## config.mk

```make
export PLATFORM = ihp-sg13g2
export DESIGN_NAME = alu_issue_stage_flat
export DESIGN_NICKNAME = d
export VERILOG_FILES = /design/src/rtl/alu_issue_stage_if.sv /design/src/rtl/alu_issue_stage.sv /design/src/flat_wrapper.sv
export SDC_FILE = /design/constraint.sdc
export NUM_CORES = 1
export LEC_CHECK = 0
export BUFFER_PORTS_ARGS = -buffer_cell sg13g2_buf_1
export CORE_ASPECT_RATIO = 2
export CORE_MARGIN = 20
export CORE_UTILIZATION = 30
export DETAILED_ROUTE_END_ITERATION = 6
export SYNTH_ARGS = -nofsm -noshare
export SYNTH_HDL_FRONTEND = slang
export SYNTH_SLANG_ARGS = --single-unit
```

## constraint.sdc

```tcl
create_clock -name clk -period 3.4 [get_ports clk]
set_input_delay 0.68 -clock clk [delete_from_list [all_inputs] [get_ports clk]]
set_output_delay 0.68 -clock clk [all_outputs]
set_load 0.02 [all_outputs]
```

## src/rtl/alu_issue_stage_if.sv

```systemverilog
// Bundles the decode-side request, the write-back snoop port and the execute-side result
// of the ALU issue stage into one connection.
interface alu_issue_stage_if #(
  parameter int WIDTH = 32
);
  logic             in_valid;
  logic             in_ready;
  logic [1:0]       alu_op;
  logic [5:0]       funct;
  logic             alu_src;
  logic [4:0]       rs_addr;
  logic [4:0]       rt_addr;
  logic [4:0]       dest_addr;
  logic [WIDTH-1:0] rs_data;
  logic [WIDTH-1:0] rt_data;
  logic [15:0]      imm;
  logic             reg_write;

  logic             wb_en;
  logic [4:0]       wb_addr;
  logic [WIDTH-1:0] wb_data;

  logic             out_valid;
  logic             out_ready;
  logic [WIDTH-1:0] A;
  logic [WIDTH-1:0] B;
  logic [3:0]       ALUControl;
  logic [4:0]       out_dest;
  logic             out_reg_write;
  logic             out_illegal;

  modport slave (
    input  in_valid, alu_op, funct, alu_src, rs_addr, rt_addr, dest_addr,
           rs_data, rt_data, imm, reg_write, wb_en, wb_addr, wb_data, out_ready,
    output in_ready, out_valid, A, B, ALUControl, out_dest, out_reg_write, out_illegal
  );

  modport master (
    output in_valid, alu_op, funct, alu_src, rs_addr, rt_addr, dest_addr,
           rs_data, rt_data, imm, reg_write, wb_en, wb_addr, wb_data, out_ready,
    input  in_ready, out_valid, A, B, ALUControl, out_dest, out_reg_write, out_illegal
  );
endinterface

```

## src/rtl/alu_issue_stage.sv

```systemverilog
// ID/EX issue register in front of the MIPS ALU: decodes the ALU control code, selects operand B,
// and keeps a stalled instruction's operands current by snooping write-backs.
module alu_issue_stage #(
  parameter int WIDTH = 32
) (
  input logic              clk,
  input logic              reset,
  input logic              flush,
  alu_issue_stage_if.slave bus
);
  localparam logic [3:0] CTRL_AND = 4'b0000;
  localparam logic [3:0] CTRL_OR  = 4'b0001;
  localparam logic [3:0] CTRL_ADD = 4'b0010;
  localparam logic [3:0] CTRL_SUB = 4'b0110;
  localparam logic [3:0] CTRL_SLT = 4'b0111;
  localparam logic [3:0] CTRL_NOR = 4'b1100;
  localparam logic [3:0] CTRL_ILL = 4'b1111;

  localparam logic [5:0] FN_ADD = 6'b100000;
  localparam logic [5:0] FN_SUB = 6'b100010;
  localparam logic [5:0] FN_AND = 6'b100100;
  localparam logic [5:0] FN_OR  = 6'b100101;
  localparam logic [5:0] FN_SLT = 6'b101010;
  localparam logic [5:0] FN_NOR = 6'b100111;

  logic             validQ;
  logic [WIDTH-1:0] aQ;
  logic [WIDTH-1:0] bQ;
  logic [3:0]       ctrlQ;
  logic [4:0]       destQ;
  logic             regWriteQ;
  logic             illegalQ;
  logic [4:0]       heldRs;
  logic [4:0]       heldRt;
  logic             heldSrc;

  logic             capture;
  logic             holdSnoop;
  logic [3:0]       decCtrl;
  logic             decIllegal;
  logic [WIDTH-1:0] immExt;
  logic             rsFwd;
  logic             rtFwd;
  logic             heldRsHit;
  logic             heldRtHit;
  logic [WIDTH-1:0] capA;
  logic [WIDTH-1:0] capB;

  assign bus.in_ready = !validQ || bus.out_ready;
  assign capture      = bus.in_valid && bus.in_ready && !flush;
  // Snooping only matters while the held instruction stays put; a consumed one has already left.
  assign holdSnoop    = validQ && !bus.out_ready;

  always_comb begin
    decCtrl    = CTRL_ILL;
    decIllegal = 1'b0;
    case (bus.alu_op)
      2'b00: decCtrl = CTRL_ADD;
      2'b01: decCtrl = CTRL_SUB;
      2'b11: decCtrl = CTRL_OR;
      default: begin
        case (bus.funct)
          FN_ADD:  decCtrl = CTRL_ADD;
          FN_SUB:  decCtrl = CTRL_SUB;
          FN_AND:  decCtrl = CTRL_AND;
          FN_OR:   decCtrl = CTRL_OR;
          FN_SLT:  decCtrl = CTRL_SLT;
          FN_NOR:  decCtrl = CTRL_NOR;
          default: begin
            decCtrl    = CTRL_ILL;
            decIllegal = 1'b1;
          end
        endcase
      end
    endcase
  end

  // ori zero-extends its immediate; every other immediate user wants sign extension.
  assign immExt = (bus.alu_op == 2'b11) ? {{(WIDTH-16){1'b0}}, bus.imm}
                                        : {{(WIDTH-16){bus.imm[15]}}, bus.imm};

  assign rsFwd     = bus.wb_en && (bus.wb_addr != 5'd0) && (bus.wb_addr == bus.rs_addr);
  assign rtFwd     = bus.wb_en && (bus.wb_addr != 5'd0) && (bus.wb_addr == bus.rt_addr);
  assign heldRsHit = bus.wb_en && (bus.wb_addr != 5'd0) && (bus.wb_addr == heldRs);
  assign heldRtHit = bus.wb_en && (bus.wb_addr != 5'd0) && (bus.wb_addr == heldRt) && !heldSrc;

  assign capA = rsFwd ? bus.wb_data : bus.rs_data;
  assign capB = bus.alu_src ? immExt : (rtFwd ? bus.wb_data : bus.rt_data);

  always_ff @(posedge clk) begin
    if (reset) begin
      validQ    <= 1'b0;
      aQ        <= '0;
      bQ        <= '0;
      ctrlQ     <= 4'b0000;
      destQ     <= 5'd0;
      regWriteQ <= 1'b0;
      illegalQ  <= 1'b0;
      heldRs    <= 5'd0;
      heldRt    <= 5'd0;
      heldSrc   <= 1'b0;
    end else begin
      if (flush) begin
        validQ <= 1'b0;
      end else if (capture) begin
        validQ <= 1'b1;
      end else if (bus.out_ready) begin
        validQ <= 1'b0;
      end

      if (capture) begin
        aQ        <= capA;
        bQ        <= capB;
        ctrlQ     <= decCtrl;
        destQ     <= bus.dest_addr;
        regWriteQ <= bus.reg_write && !decIllegal;
        illegalQ  <= decIllegal;
        heldRs    <= bus.rs_addr;
        heldRt    <= bus.rt_addr;
        heldSrc   <= bus.alu_src;
      end else if (holdSnoop) begin
        if (heldRsHit) aQ <= bus.wb_data;
        if (heldRtHit) bQ <= bus.wb_data;
      end
    end
  end

  assign bus.out_valid     = validQ;
  assign bus.A             = aQ;
  assign bus.B             = bQ;
  assign bus.ALUControl    = ctrlQ;
  assign bus.out_dest      = destQ;
  assign bus.out_reg_write = regWriteQ;
  assign bus.out_illegal   = illegalQ;
endmodule
```

## src/flat_wrapper.sv

```systemverilog
// flat-port wrapper written by rule: the top's interface ports become plain ports
module alu_issue_stage_flat 
#(
  parameter int WIDTH = 32
)
  (clk, reset, flush, bus_in_valid, bus_alu_op, bus_funct, bus_alu_src, bus_rs_addr, bus_rt_addr, bus_dest_addr, bus_rs_data, bus_rt_data, bus_imm, bus_reg_write, bus_wb_en, bus_wb_addr, bus_wb_data, bus_out_ready, bus_in_ready, bus_out_valid, bus_A, bus_B, bus_ALUControl, bus_out_dest, bus_out_reg_write, bus_out_illegal);
  alu_issue_stage_if #(.WIDTH(WIDTH)) bus_i ();
  input logic clk;
  input logic reset;
  input logic flush;
  input wire logic [$bits(bus_i.in_valid)-1:0] bus_in_valid;
  input wire logic [$bits(bus_i.alu_op)-1:0] bus_alu_op;
  input wire logic [$bits(bus_i.funct)-1:0] bus_funct;
  input wire logic [$bits(bus_i.alu_src)-1:0] bus_alu_src;
  input wire logic [$bits(bus_i.rs_addr)-1:0] bus_rs_addr;
  input wire logic [$bits(bus_i.rt_addr)-1:0] bus_rt_addr;
  input wire logic [$bits(bus_i.dest_addr)-1:0] bus_dest_addr;
  input wire logic [$bits(bus_i.rs_data)-1:0] bus_rs_data;
  input wire logic [$bits(bus_i.rt_data)-1:0] bus_rt_data;
  input wire logic [$bits(bus_i.imm)-1:0] bus_imm;
  input wire logic [$bits(bus_i.reg_write)-1:0] bus_reg_write;
  input wire logic [$bits(bus_i.wb_en)-1:0] bus_wb_en;
  input wire logic [$bits(bus_i.wb_addr)-1:0] bus_wb_addr;
  input wire logic [$bits(bus_i.wb_data)-1:0] bus_wb_data;
  input wire logic [$bits(bus_i.out_ready)-1:0] bus_out_ready;
  output wire logic [$bits(bus_i.in_ready)-1:0] bus_in_ready;
  output wire logic [$bits(bus_i.out_valid)-1:0] bus_out_valid;
  output wire logic [$bits(bus_i.A)-1:0] bus_A;
  output wire logic [$bits(bus_i.B)-1:0] bus_B;
  output wire logic [$bits(bus_i.ALUControl)-1:0] bus_ALUControl;
  output wire logic [$bits(bus_i.out_dest)-1:0] bus_out_dest;
  output wire logic [$bits(bus_i.out_reg_write)-1:0] bus_out_reg_write;
  output wire logic [$bits(bus_i.out_illegal)-1:0] bus_out_illegal;
  assign bus_i.in_valid = bus_in_valid;
  assign bus_i.alu_op = bus_alu_op;
  assign bus_i.funct = bus_funct;
  assign bus_i.alu_src = bus_alu_src;
  assign bus_i.rs_addr = bus_rs_addr;
  assign bus_i.rt_addr = bus_rt_addr;
  assign bus_i.dest_addr = bus_dest_addr;
  assign bus_i.rs_data = bus_rs_data;
  assign bus_i.rt_data = bus_rt_data;
  assign bus_i.imm = bus_imm;
  assign bus_i.reg_write = bus_reg_write;
  assign bus_i.wb_en = bus_wb_en;
  assign bus_i.wb_addr = bus_wb_addr;
  assign bus_i.wb_data = bus_wb_data;
  assign bus_i.out_ready = bus_out_ready;
  assign bus_in_ready = bus_i.in_ready;
  assign bus_out_valid = bus_i.out_valid;
  assign bus_A = bus_i.A;
  assign bus_B = bus_i.B;
  assign bus_ALUControl = bus_i.ALUControl;
  assign bus_out_dest = bus_i.out_dest;
  assign bus_out_reg_write = bus_i.out_reg_write;
  assign bus_out_illegal = bus_i.out_illegal;
  alu_issue_stage #(.WIDTH(WIDTH)) u_core (.clk(clk), .reset(reset), .flush(flush), .bus(bus_i));
endmodule
```

==> results_tabular.tex, run 1 <==
\begin{tabular}{lr}
\hline
Metric & Value \\
\hline
\multicolumn{2}{l}{\textbf{Clocking}} \\
\quad Bufs on Longest Clock Path & 2 \\
\quad Root Buffer & buf\_8 \\
\quad Clock slew at the register clock pins of the worst setup and hold paths & 30 ps \\
\quad Post-cts repair resize count & 0 \\
\quad Number of H-tree branching levels & 4 \\
\quad Clock tree from TritonCTS & built \\
\quad Inserted Clock Buffers & 17 \\
\quad Number of buffers inserted for hold repair after clock tree synthesis & 0 \\
\quad Sink count of the clock tree & 87 \\
\quad Post-CTS Setup Bufs & 0 \\
\quad Clock latency reported for the late side of the worst-skew pair & 300 ps \\
\multicolumn{2}{l}{\textbf{Critical path}} \\
\quad Critical path data arrival time & 2230 ps \\
\quad Crit path max-delay cell type & nor3\_1 \\
\quad Stage delay of the slowest cell on the critical path & around 440 ps \\
\quad Top fanout value on the critical path & 8 \\
\quad Most frequent cell on the critical path & buf\_1 \\
\quad Startpoint type of the worst setup path & input pin \\
\quad Crit end category & flip-flop \\
\quad Critical path startpoint & bus\_in\_valid \\
\quad Critical R2R Launch & u\_core.bus.out\_valid \\
\quad Critical path data required time & 3550 ps \\
\quad Worst Setup Path Type & input pin to flip-flop \\
\quad Cell breakdown of the critical path & buf\_1 > inv\_1 > nor3\_1 > buf\_1 > buf\_1 > buf\_1 > buf\_1 > a221oi\_1 \\
\multicolumn{2}{l}{\textbf{Drt}} \\
\quad Metal3 wire length & around 13 mm \\
\quad Post-detailed-route wirelength per cell & between 30 and 40 um \\
\quad Number of DRC markers after the initial detailed-route iteration & 215 \\
\quad Remaining antenna violation count after routing & 0 \\
\quad Routed via count & 4898 \\
\quad Post-DR vias/cell & 5.39 \\
\quad DRC errors left & 0 \\
\quad Count of TritonRoute iterations in the first routing pass & 5 \\
\quad Routed Wire Length & 27.4 mm \\
\quad Metal4 routed WL & 708 um \\
\quad WL Metal2 & 13.8 mm \\
\multicolumn{2}{l}{\textbf{Logic synthesis}} \\
\quad Post-synthesis instance area & 8870 um2 \\
\quad Top FF cell, synth & dfrbpq\_1 \\
\quad Cell count after synthesis & 566 \\
\quad Sequential-to-total area share from yosys stat & 48.0\% \\
\quad \#FFs+latches synth & 87 \\
\quad Mean instance size in the synthesized netlist & between 15 and 20 um2 \\
\quad Number of library cell types mapped by synthesis & 32 \\
\quad Number of warnings reported in the yosys synthesis log & 1 \\
\multicolumn{2}{l}{\textbf{Floorplanning}} \\
\quad Number of rows in the core area & 63 \\
\quad Initial Util & 30.7\% \\
\quad Die boundary height & 283 um \\
\quad Floorplan die area & 45800 um2 \\
\quad Io pins & 225 \\
\quad Number of tapcells & 0 \\
\quad Die width & around 160 um \\
\quad Core area & about 29000 um2 \\
\multicolumn{2}{l}{\textbf{Global route}} \\
\quad Total congestion overflow & 0 \\
\quad First-pass GRT wire length & 39.3 mm \\
\quad Overall global routing resource usage & 8.00\% \\
\quad Number of antenna violations at the first check in global routing & 0 \\
\quad Vias in the first global route & 5173 \\
\quad Maximum number of pins on one net before global-route repair & 17 \\
\multicolumn{2}{l}{\textbf{Timing}} \\
\quad Unrepaired setup endpoints after global routing & false \\
\quad Number of hold-slack violations in the final timing report & 0 \\
\quad Final Max Slew Viols & 0 \\
\quad Minimum period implied by the final worst setup slack & 2080 ps \\
\quad Pins over their fanout limit & 1 \\
\quad Slew @ Worst Pin & 538 ps \\
\quad Final period util & 61.0\% \\
\quad Peak Freq & 0.482 GHz \\
\quad Final setup vio count & 0 \\
\quad Headroom to the max-slew limit & 78.6\% \\
\quad TNS Setup & 0 ps \\
\quad Clk\_skew & 6.47 ps \\
\multicolumn{2}{l}{\textbf{Placed design}} \\
\quad Placed cell area & approximately 11000 um2 \\
\quad RD Place Congestion & 0.586 \\
\quad Number of buffers inserted by port buffering & 224 \\
\quad Dpl hpwl & 23.0 mm \\
\multicolumn{2}{l}{\textbf{Run}} \\
\quad Number of max-cap violations & 0 \\
\multicolumn{2}{l}{\textbf{Power}} \\
\quad Maximum vdd ir drop & 4660 uV \\
\quad Power Density & roughly 240 nW/um2 \\
\quad Leakage power figure & approximately 1.1 uW \\
\quad Overall power & 2840 uW \\
\multicolumn{2}{l}{\textbf{Status}} \\
\quad Run status & complete, but fails checks \\
\quad Failing checks & max-fanout violations \\
\multicolumn{2}{l}{\textbf{Final layout}} \\
\quad Filler instances & 1904 \\
\quad Antenna fix cells & 0 \\
\quad Fin area & approximately 12000 um2 \\
\quad Final-stage net count & 1049 \\
\quad Post-synthesis to final-layout area growth & 32.1\% \\
\quad Proportion of layout cells with a drive suffix above 1 & 2.64\% \\
\multicolumn{2}{l}{\textbf{Hold path}} \\
\quad Worst Hold Class & flip-flop to flip-flop \\
\quad HP Start & u\_core.bus.B[23] \\
\hline
\end{tabular}
## path summary, 6_finish.rpt
kind                                         end  slack (ps)  cells past startpoint
worst max register to register  u_core.bus.B[11]        1560                      7
worst min-delay path            u_core.bus.B[23]         290                      2
worst min register to register  u_core.bus.B[23]         290                      2
worst max-delay path            u_core.bus.B[11]        1320                      8
## layout make-up
| class | instances | area (um2) | area share (%) |
|---|---|---|---|
| Multi-Input combinational cell | 418 | 3940 | 33.6 |
| Clock inverter | 9 | 49.0 | 0.418 |
| Sequential cell | 87 | 4260 | 36.4 |
| Inverter | 7 | 38.1 | 0.325 |
| Tie cell | 87 | 631 | 5.39 |
| Clock buffer | 17 | 749 | 6.39 |
| Timing Repair Buffer | 283 | 2050 | 17.5 |
## Yosys cell counts (all sizes together) (2+ instances only)
cell,number,area [um2]
a21o,2,25.4
a21oi,81,751
a221oi,17,247
a22oi,10,108
and2,23,209
buf,53,628
dfrbpq,87,4260
inv,7,38.1
nand2,79,577
nand2b,34,308
nand3,30,272
nand3b,2,25.4
nand4,2,21.8
nor2,7,50.8
nor2b,6,58.1
nor3,6,54.4
nor4,5,76.2
o21ai,90,816
or2,2,18.1
xnor2,3,43.5
xor2,17,247
## cell families after synthesis
| group | count (synthesis) | synth area share (%) |
|---|---|---|
| AO/OA/AOI/OAI | 200 | 22.0 |
| XOR/XNOR | 20 | 3.27 |
| buffers and inverters | 60 | 7.51 |
| flip-flops | 87 | 48.0 |
| other | 1 | 0.0818 |
| AND/OR/NAND/NOR | 198 | 19.1 |
## worst max-delay path: cells and delay by family
kind / cells / cell delay [ps]
AOI/OAI and AO/OA: 1 / 140
buffers and inverters: 6 / 980
and+or+nand+nor: 1 / 440
## stage by stage
stage	worst slack (ps)	instances	hold WS (ps)	utilization, %
finish	1320	908	286	40.5
global route	1230	908	305	40.5
CTS	1360	908	287	40.5
detailed placement	1040	882	279	37.8
global placement	1030	882	274	37.8
floorplan	1630	652	279	-
## flip-flops by register name, indices dropped and copies added (netlist names)
signal,flops
u_core.bus.A,32
u_core.bus.B,32
u_core.bus.out_dest,5
u_core.heldRs,5
u_core.heldRt,5
u_core.bus.ALUControl,4
u_core.bus.out_illegal,1
u_core.bus.out_reg_write,1
u_core.bus.out_valid,1
u_core.heldSrc,1
## routing by layer
| metal | GRT usage (%) | part of all wire (%) |
|---|---|---|
| Metal2 | 19.7 | 50 |
| Metal3 | 13.0 | 47 |
| Metal4 | 0.0883 | 2.6 |
| Metal5 | 0 | 0 |
## placed cells by master, fill, tap and decap left out, types with 16 or more instances in the layout
cell type,n
a21oi_1,78
a221oi_1,17
and2_1,23
buf_1,283
buf_16,16
dfrbpq_1,87
inv_1,16
nand2_1,78
nand2b_1,34
nand3_1,30
o21ai_1,90
tiehi,87
xor2_1,17
## report_power, final
part           switching (uW)  internal, uW
Sequential               18.9          1460
Combinational             190           103
Clock                     354           712
Total                     563          2270
Note: power is estimated with default switching activity, not from simulation.
==> inputs of run 2 (changes only) <==
==> constraint.sdc (replaced) <==
create_clock -name clk -period 1.8 [get_ports clk]
set_input_delay 0.36 -clock clk [delete_from_list [all_inputs] [get_ports clk]]
set_output_delay 0.36 -clock clk [all_outputs]
set_load 0.02 [all_outputs]
==> results_tabular.tex, run 2 (synthesis gave the netlist of run 1 again) <==
\begin{tabular}{lr}
\hline
Metric & Value \\
\hline
\multicolumn{2}{l}{\textbf{Drt}} \\
\quad Post-detailed-route wirelength per cell & 29.7 um \\
\quad WL Metal2 & 13.8 mm \\
\quad DRC errors left & 0 \\
\quad Post-DR vias/cell & 5.42 \\
\quad Routed Wire Length & 27.4 mm \\
\quad Number of DRC markers after the initial detailed-route iteration & 295 \\
\quad Metal4 routed WL & slightly above 900 um \\
\quad Count of TritonRoute iterations in the first routing pass & 4 \\
\quad Remaining antenna violation count after routing & 0 \\
\quad Metal3 wire length & between 10 and 15 mm \\
\quad Routed via count & about 5000 \\
\multicolumn{2}{l}{\textbf{Clocking}} \\
\quad Post-cts repair resize count & 0 \\
\quad Number of H-tree branching levels & 4 \\
\quad Clock tree from TritonCTS & built \\
\quad Clock slew at the register clock pins of the worst setup and hold paths & 30 ps \\
\quad Root Buffer & buf\_8 \\
\quad Bufs on Longest Clock Path & 2 \\
\quad Post-CTS Setup Bufs & 0 \\
\quad Sink count of the clock tree & 87 \\
\quad Clock latency reported for the late side of the worst-skew pair & around 300 ps \\
\quad Inserted Clock Buffers & 17 \\
\quad Number of buffers inserted for hold repair after clock tree synthesis & 0 \\
\multicolumn{2}{l}{\textbf{Critical path}} \\
\quad Worst Setup Path Type & flip-flop to flip-flop \\
\quad Count of buffer and inverter cells on the critical path & 5 \\
\quad Crit end category & flip-flop \\
\quad Stage delay of the slowest cell on the critical path & 230 ps \\
\quad Top fanout value on the critical path & 8 \\
\quad Most frequent cell on the critical path & buf\_1 \\
\quad Startpoint type of the worst setup path & flip-flop \\
\quad Critical path data required time & 1960 ps \\
\quad Crit path max-delay cell type & buf\_1 \\
\quad Family with the most delay on the worst path & buffers and inverters \\
\quad Cell breakdown of the critical path & nor2b\_2 > buf\_1 > nor3\_1 > buf\_1 > buf\_1 > buf\_1 > buf\_1 > a221oi\_1 \\
\quad Critical path data arrival time & roughly 1700 ps \\
\multicolumn{2}{l}{\textbf{Floorplanning}} \\
\quad Initial Util & a little under a third \\
\quad Number of tapcells & 0 \\
\quad Die boundary height & 283 um \\
\quad Core area & 28900 um2 \\
\quad Die width & 162 um \\
\quad Floorplan die area & between 40000 and 50000 um2 \\
\quad Io pins & 225 \\
\quad Number of rows in the core area & 63 \\
\multicolumn{2}{l}{\textbf{Timing}} \\
\quad Peak Freq & 0.635 GHz \\
\quad Final setup vio count & 0 \\
\quad Headroom to the max-slew limit & 84.7\% \\
\quad Final period util & 87.5\% \\
\quad Final Max Slew Viols & 0 \\
\quad Unrepaired setup endpoints after global routing & false \\
\quad TNS Setup & 0 ps \\
\quad Pins over their fanout limit & 1 \\
\quad Minimum period implied by the final worst setup slack & 1580 ps \\
\quad Clk\_skew & 7.01 ps \\
\quad Number of hold-slack violations in the final timing report & 0 \\
\quad Slew @ Worst Pin & between 300 and 400 ps \\
\multicolumn{2}{l}{\textbf{Placed design}} \\
\quad Cell Count Post-Placement & 898 \\
\quad RD Place Congestion & 0.595 \\
\quad Dpl hpwl & 23.1 mm \\
\quad Number of buffers inserted by port buffering & between 200 and 250 \\
\multicolumn{2}{l}{\textbf{Final layout}} \\
\quad Final non-filler cell total & 924 \\
\quad Sequential cell area & between 4000 and 5000 um2 \\
\quad Antenna fix cells & 0 \\
\quad Final-stage net count & approximately 1100 \\
\quad Proportion of layout cells with a drive suffix above 1 & 5.84\% \\
\quad Filler instances & between 1500 and 2000 \\
\quad Post-synthesis to final-layout area growth & 36.1\% \\
\quad Multi-input gate area in the final layout & between 3000 and 4000 um2 \\
\quad Most frequent cells in the layout & buf\_1 (269), o21ai\_1 (90), dfrbpq\_1 (87), tiehi (87) \\
\quad Commonest non-fill, non-tap cell in the layout & buf\_1 \\
\multicolumn{2}{l}{\textbf{Global route}} \\
\quad Vias in the first global route & $\sim$5300 \\
\quad First-pass GRT wire length & 39.7 mm \\
\quad Maximum number of pins on one net before global-route repair & 17 \\
\quad Number of antenna violations at the first check in global routing & 0 \\
\quad Total congestion overflow & 0 \\
\quad Overall global routing resource usage & 8.11\% \\
\multicolumn{2}{l}{\textbf{Power}} \\
\quad Leakage power figure & 1.10 uW \\
\quad Maximum vdd ir drop & 11800 uV \\
\quad Power Density & 446 nW/um2 \\
\multicolumn{2}{l}{\textbf{Status}} \\
\quad Failing checks & max-fanout violations \\
\quad Run status & complete, but fails checks \\
\multicolumn{2}{l}{\textbf{Run}} \\
\quad Number of max-cap violations & 0 \\
\multicolumn{2}{l}{\textbf{Hold path}} \\
\quad Worst Hold Class & input pin to flip-flop \\
\hline
\end{tabular}
-- run 2: cell count changes in the layout (fill, tap and decap cells not counted) --
cell / delta
buf_1: -14
buf_2: +15
buf_4: +4
buf_8: +11
-- run 2: worst register-to-register path, stage delays in order (launching register included) --
cell and delay (ps):
dfrbpq_1 200, nor2b_2 100, buf_1 100, nor3_1 110
buf_1 140, buf_1 200, buf_1 230, buf_1 230
a221oi_1 130
-- run 2: final cells by class --
type                    instances  area share [%]
flip-flops and latches         87            35.3
multi-input cells             418            32.6
repair buffers                299            19.9
clock buffers                  17            6.21
tie cells                      87            5.23
clock inverters                 9           0.406
inverters                       7           0.316
-- run 2: path summary, 6_finish.rpt --
kind                              from              endpoint  slack [ps]  cells after the start
setup / recovery  u_core.bus.out_valid       u_core.bus.B[8]         220                      8
hold / removal                   flush  u_core.bus.out_valid         220                      2
setup reg to reg  u_core.bus.out_valid       u_core.bus.B[8]         220                      8
hold reg to reg       u_core.bus.B[29]      u_core.bus.B[29]         290                      2
-- run 2: power by group --
part	switching, uW	internal, uW	total, uW
sequential	36.0	2750	2790
combinational	365	227	592
clock	659	1340	2000
total	1060	4320	5390
-- run 2: routing by layer --
layer / vias up / global-route usage [%] / part of all wire, %
Metal1: 2655 / - / -
Metal2: 2254 / 20.2 / 50
Metal3: 99 / 13.0 / 46
Metal4: 0 / 0 / 3.4
Metal5: - / 0 / 0
-- run 2: per-stage QoR --
step                cell area, um2  total power (uW)  worst slack [ps]  util, %  hold WS [ps]
detailed placement           11300              3410             -58.6     39.0           278
floorplan                     9500              3150               352        -           279
finish                       12100              5390               224     41.7           222
CTS                          12100              5440               224     41.7           193
global placement             11300              3400             -8.24     39.0           273
global route                 12100              5580              42.5     41.7           183
==> inputs of run 3 (changes only) <==
--- a/config.mk
+++ b/config.mk
@@ -5,6 +5,7 @@
 export SDC_FILE = /design/constraint.sdc
 export NUM_CORES = 1
 export LEC_CHECK = 0
+export ABC_AREA = 1
 export BUFFER_PORTS_ARGS = -buffer_cell sg13g2_buf_1
 export CORE_ASPECT_RATIO = 2
 export CORE_MARGIN = 20
==> results_tabular.tex, run 3 <==
\begin{tabular}{lr}
\hline
Metric & Value \\
\hline
\multicolumn{2}{l}{\textbf{Status}} \\
\quad Run status & complete, but fails checks \\
\quad Failing checks & max-fanout violations \\
\multicolumn{2}{l}{\textbf{Floorplanning}} \\
\quad Io pins & 225 \\
\quad Die boundary height & 294 um \\
\quad Number of rows in the core area & 66 \\
\quad Initial Util & 30.7\% \\
\quad Core area & 31500 um2 \\
\quad Number of tapcells & 0 \\
\quad Floorplan die area & 49000 um2 \\
\quad Die width & 167 um \\
\multicolumn{2}{l}{\textbf{Global route}} \\
\quad Number of antenna violations at the first check in global routing & 0 \\
\quad Maximum number of pins on one net before global-route repair & 17 \\
\quad Vias in the first global route & 5614 \\
\quad First-pass GRT wire length & 41.7 mm \\
\quad Overall global routing resource usage & 7.84\% \\
\quad Total congestion overflow & 0 \\
\multicolumn{2}{l}{\textbf{Logic synthesis}} \\
\quad Area share of xor/xnor cells in the synthesized design & 2.86\% \\
\quad Leading cell types by count after synthesis & nand2\_1 (95), a21oi\_1 (88), dfrbpq\_1 (87) \\
\quad Synth top area cells & dfrbpq\_1 (44\%), a21oi\_1 (8.3\%), nand2\_1 (7.1\%), o21ai\_1 (7.0\%), nand3\_1 (4.8\%) \\
\quad Sequential-to-total area share from yosys stat & 44.1\% \\
\quad Main combinational cell family by area after synthesis & simple AND/OR/NAND/NOR gates \\
\quad Post-synthesis instance area & 9660 um2 \\
\quad Top FF cell, synth & dfrbpq\_1 \\
\quad Share of the synthesized area in compound gates (AO/OA/AOI/OAI) & between 15 and 20\% \\
\quad Mean instance size in the synthesized netlist & about 14 um2 \\
\quad Most frequently used cell type in the post-synthesis netlist & nand2\_1 \\
\quad Fraction of synthesized cell area taken by the top area cell type & about 44\% \\
\quad Share of synthesized area spent on multiplexers & 0\% \\
\quad Simple logic cell fraction of the synthesized area & 25.7\% \\
\quad Number of library cell types mapped by synthesis & 26 \\
\quad Number of warnings reported in the yosys synthesis log & 1 \\
\quad Cell count after synthesis & roughly 680 \\
\quad Most area-hungry cell type in the Yosys netlist & dfrbpq\_1 \\
\quad \#FFs+latches synth & 87 \\
\multicolumn{2}{l}{\textbf{Critical path}} \\
\quad Critical path data arrival time & 1630 ps \\
\quad Critical R2R Launch & u\_core.heldRs[1] \\
\quad Crit end category & flip-flop \\
\quad Top fanout value on the critical path & 8 \\
\quad Critical R2R Capture & u\_core.bus.A[6] \\
\quad Startpoint type of the worst setup path & input pin \\
\quad Worst setup slack for register-to-register paths & 380 ps \\
\quad Critical path data required time & 1970 ps \\
\quad Depth of the most critical reg-to-reg path & 9 \\
\quad Worst Setup Path Type & input pin to flip-flop \\
\multicolumn{2}{l}{\textbf{Final layout}} \\
\quad Final-stage net count & between 1000 and 1500 \\
\quad Post-synthesis to final-layout area growth & 31.0\% \\
\quad Antenna fix cells & 0 \\
\quad Most frequent cells in the layout & buf\_1 (289), nand2\_1 (95), a21oi\_1 (88), dfrbpq\_1 (87), tiehi (87) \\
\quad Proportion of layout cells with a drive suffix above 1 & 4.31\% \\
\quad Commonest non-fill, non-tap cell in the layout & buf\_1 \\
\quad Filler instances & 2106 \\
\multicolumn{2}{l}{\textbf{Drt}} \\
\quad Metal4 routed WL & roughly 240 um \\
\quad WL Metal2 & 14.9 mm \\
\quad Post-DR vias/cell & 5.15 \\
\quad Post-detailed-route wirelength per cell & 26.9 um \\
\quad Routed via count & around 5400 \\
\quad Routed Wire Length & 28.1 mm \\
\quad DRC errors left & 0 \\
\quad Remaining antenna violation count after routing & 0 \\
\quad Highest routing layer actually used & Metal4 \\
\quad Count of TritonRoute iterations in the first routing pass & 4 \\
\quad Metal3 wire length & about 13 mm \\
\quad Number of DRC markers after the initial detailed-route iteration & $\sim$180 \\
\multicolumn{2}{l}{\textbf{Placed design}} \\
\quad Number of buffers inserted by port buffering & 224 \\
\quad Pre-CTS setup slack & between 30 and 40 ps \\
\quad Dpl hpwl & 23.9 mm \\
\quad RD Place Congestion & 0.598 \\
\multicolumn{2}{l}{\textbf{Timing}} \\
\quad Final period util & 80.7\% \\
\quad Slew @ Worst Pin & 255 ps \\
\quad Final Max Slew Viols & 0 \\
\quad Minimum period implied by the final worst setup slack & 1450 ps \\
\quad Clk\_skew & 4.46 ps \\
\quad Pins over their fanout limit & 1 \\
\quad Unrepaired setup endpoints after global routing & false \\
\quad Headroom to the max-slew limit & 89.8\% \\
\quad Number of hold-slack violations in the final timing report & 0 \\
\quad Final setup vio count & 0 \\
\quad Least setup slack across all paths after layout & 348 ps \\
\quad TNS Setup & 0 ps \\
\quad Peak Freq & slightly below 0.7 GHz \\
\multicolumn{2}{l}{\textbf{Run}} \\
\quad Number of max-cap violations & 0 \\
\multicolumn{2}{l}{\textbf{Clocking}} \\
\quad Number of buffers inserted for hold repair after clock tree synthesis & 0 \\
\quad Post-CTS Setup Bufs & 0 \\
\quad Inserted Clock Buffers & 17 \\
\quad Clock latency reported for the late side of the worst-skew pair & 300 ps \\
\quad Clock tree from TritonCTS & built \\
\quad Root Buffer & buf\_8 \\
\quad Number of H-tree branching levels & 4 \\
\quad Bufs on Longest Clock Path & 2 \\
\quad Post-cts repair resize count & 0 \\
\quad Sink count of the clock tree & 87 \\
\quad Clock slew at the register clock pins of the worst setup and hold paths & 30 ps \\
\multicolumn{2}{l}{\textbf{Hold path}} \\
\quad Worst Hold Class & input pin to flip-flop \\
\quad Worst hold path depth & 2 \\
\quad Destination of the worst hold path & u\_core.bus.out\_valid \\
\quad HP Start & flush \\
\multicolumn{2}{l}{\textbf{Power}} \\
\quad Leakage power figure & 1.21 uW \\
\quad Power Density & around 430 nW/um2 \\
\quad Maximum vdd ir drop & between 8000 and 9000 uV \\
\hline
\end{tabular}
## run 3: cell count changes after synthesis, moves of 17 or more
cell	before	now
nor2_1	7	29
nand2_1	78	95
nand3_1	30	51
inv_1	7	65
and2_1	23	6
a221oi_1	17	0
## run 3: cell type report
type | instances | area [um2] | area share, %
clock buffers | 17 | 749 | 5.92
clock inverters | 9 | 49.0 | 0.387
inverters | 67 | 368 | 2.91
multi-input cells | 471 | 4260 | 33.7
flip-flops and latches | 87 | 4260 | 33.7
tie cells | 87 | 631 | 4.99
repair buffers | 307 | 2330 | 18.4
## run 3: layer usage
metal	global-route usage, %	up-vias
Metal5	0	-
Metal4	0	0
Metal3	12.1	71
Metal2	20.2	2375
Metal1	-	2938
## run 3: kinds of logic after synthesis
logic type	count (synthesis)
AND/OR/NAND/NOR	288
other	1
flip-flops	87
XOR/XNOR	19
buffers and inverters	123
AO/OA/AOI/OAI	164
## run 3: per-stage QoR
stage	utilization (%)	total power, uW	std cells	hold WS, ps	cell area [um2]
2_1_floorplan	-	3240	768	284	10300
3_3_place_gp	37.6	3470	1019	291	11800
3_5_place_dp	37.6	3480	1019	295	11800
4_1_cts	40.2	5530	1045	188	12600
5_1_grt	40.2	5670	1045	193	12600
6_report	40.2	5470	1045	210	12600
## run 3: worst max-delay path: stages
cell,delay (ps)
buf_1,140
xnor2_1,130
nand2_1,100
nor3_1,120
nand3_1,110
nand2_1,190
buf_8,140
buf_1,170
o21ai_1,100
a21oi_1,80
## run 3: power by group
group          internal [uW]  switching (uW)
Combinational            243             398
Clock                   1350             679
Sequential              2770            40.0
Total                   4360            1120
## run 3: how the worst max path moves through the flow
| stage | start | endpoint | slack, ps |
|---|---|---|---|
| after floorplan | bus_out_ready | u_core.bus.B[27] | 500 |
| after global placement | bus_wb_addr[1] | u_core.bus.A[31] | 60 |
| after detailed placement | bus_wb_addr[4] | u_core.bus.A[6] | 30 |
| after CTS | bus_wb_addr[4] | u_core.bus.A[6] | 370 |
| after global routing | u_core.heldRs[1] | u_core.bus.A[2] | 250 |
| final | bus_wb_addr[4] | u_core.bus.A[6] | 350 |
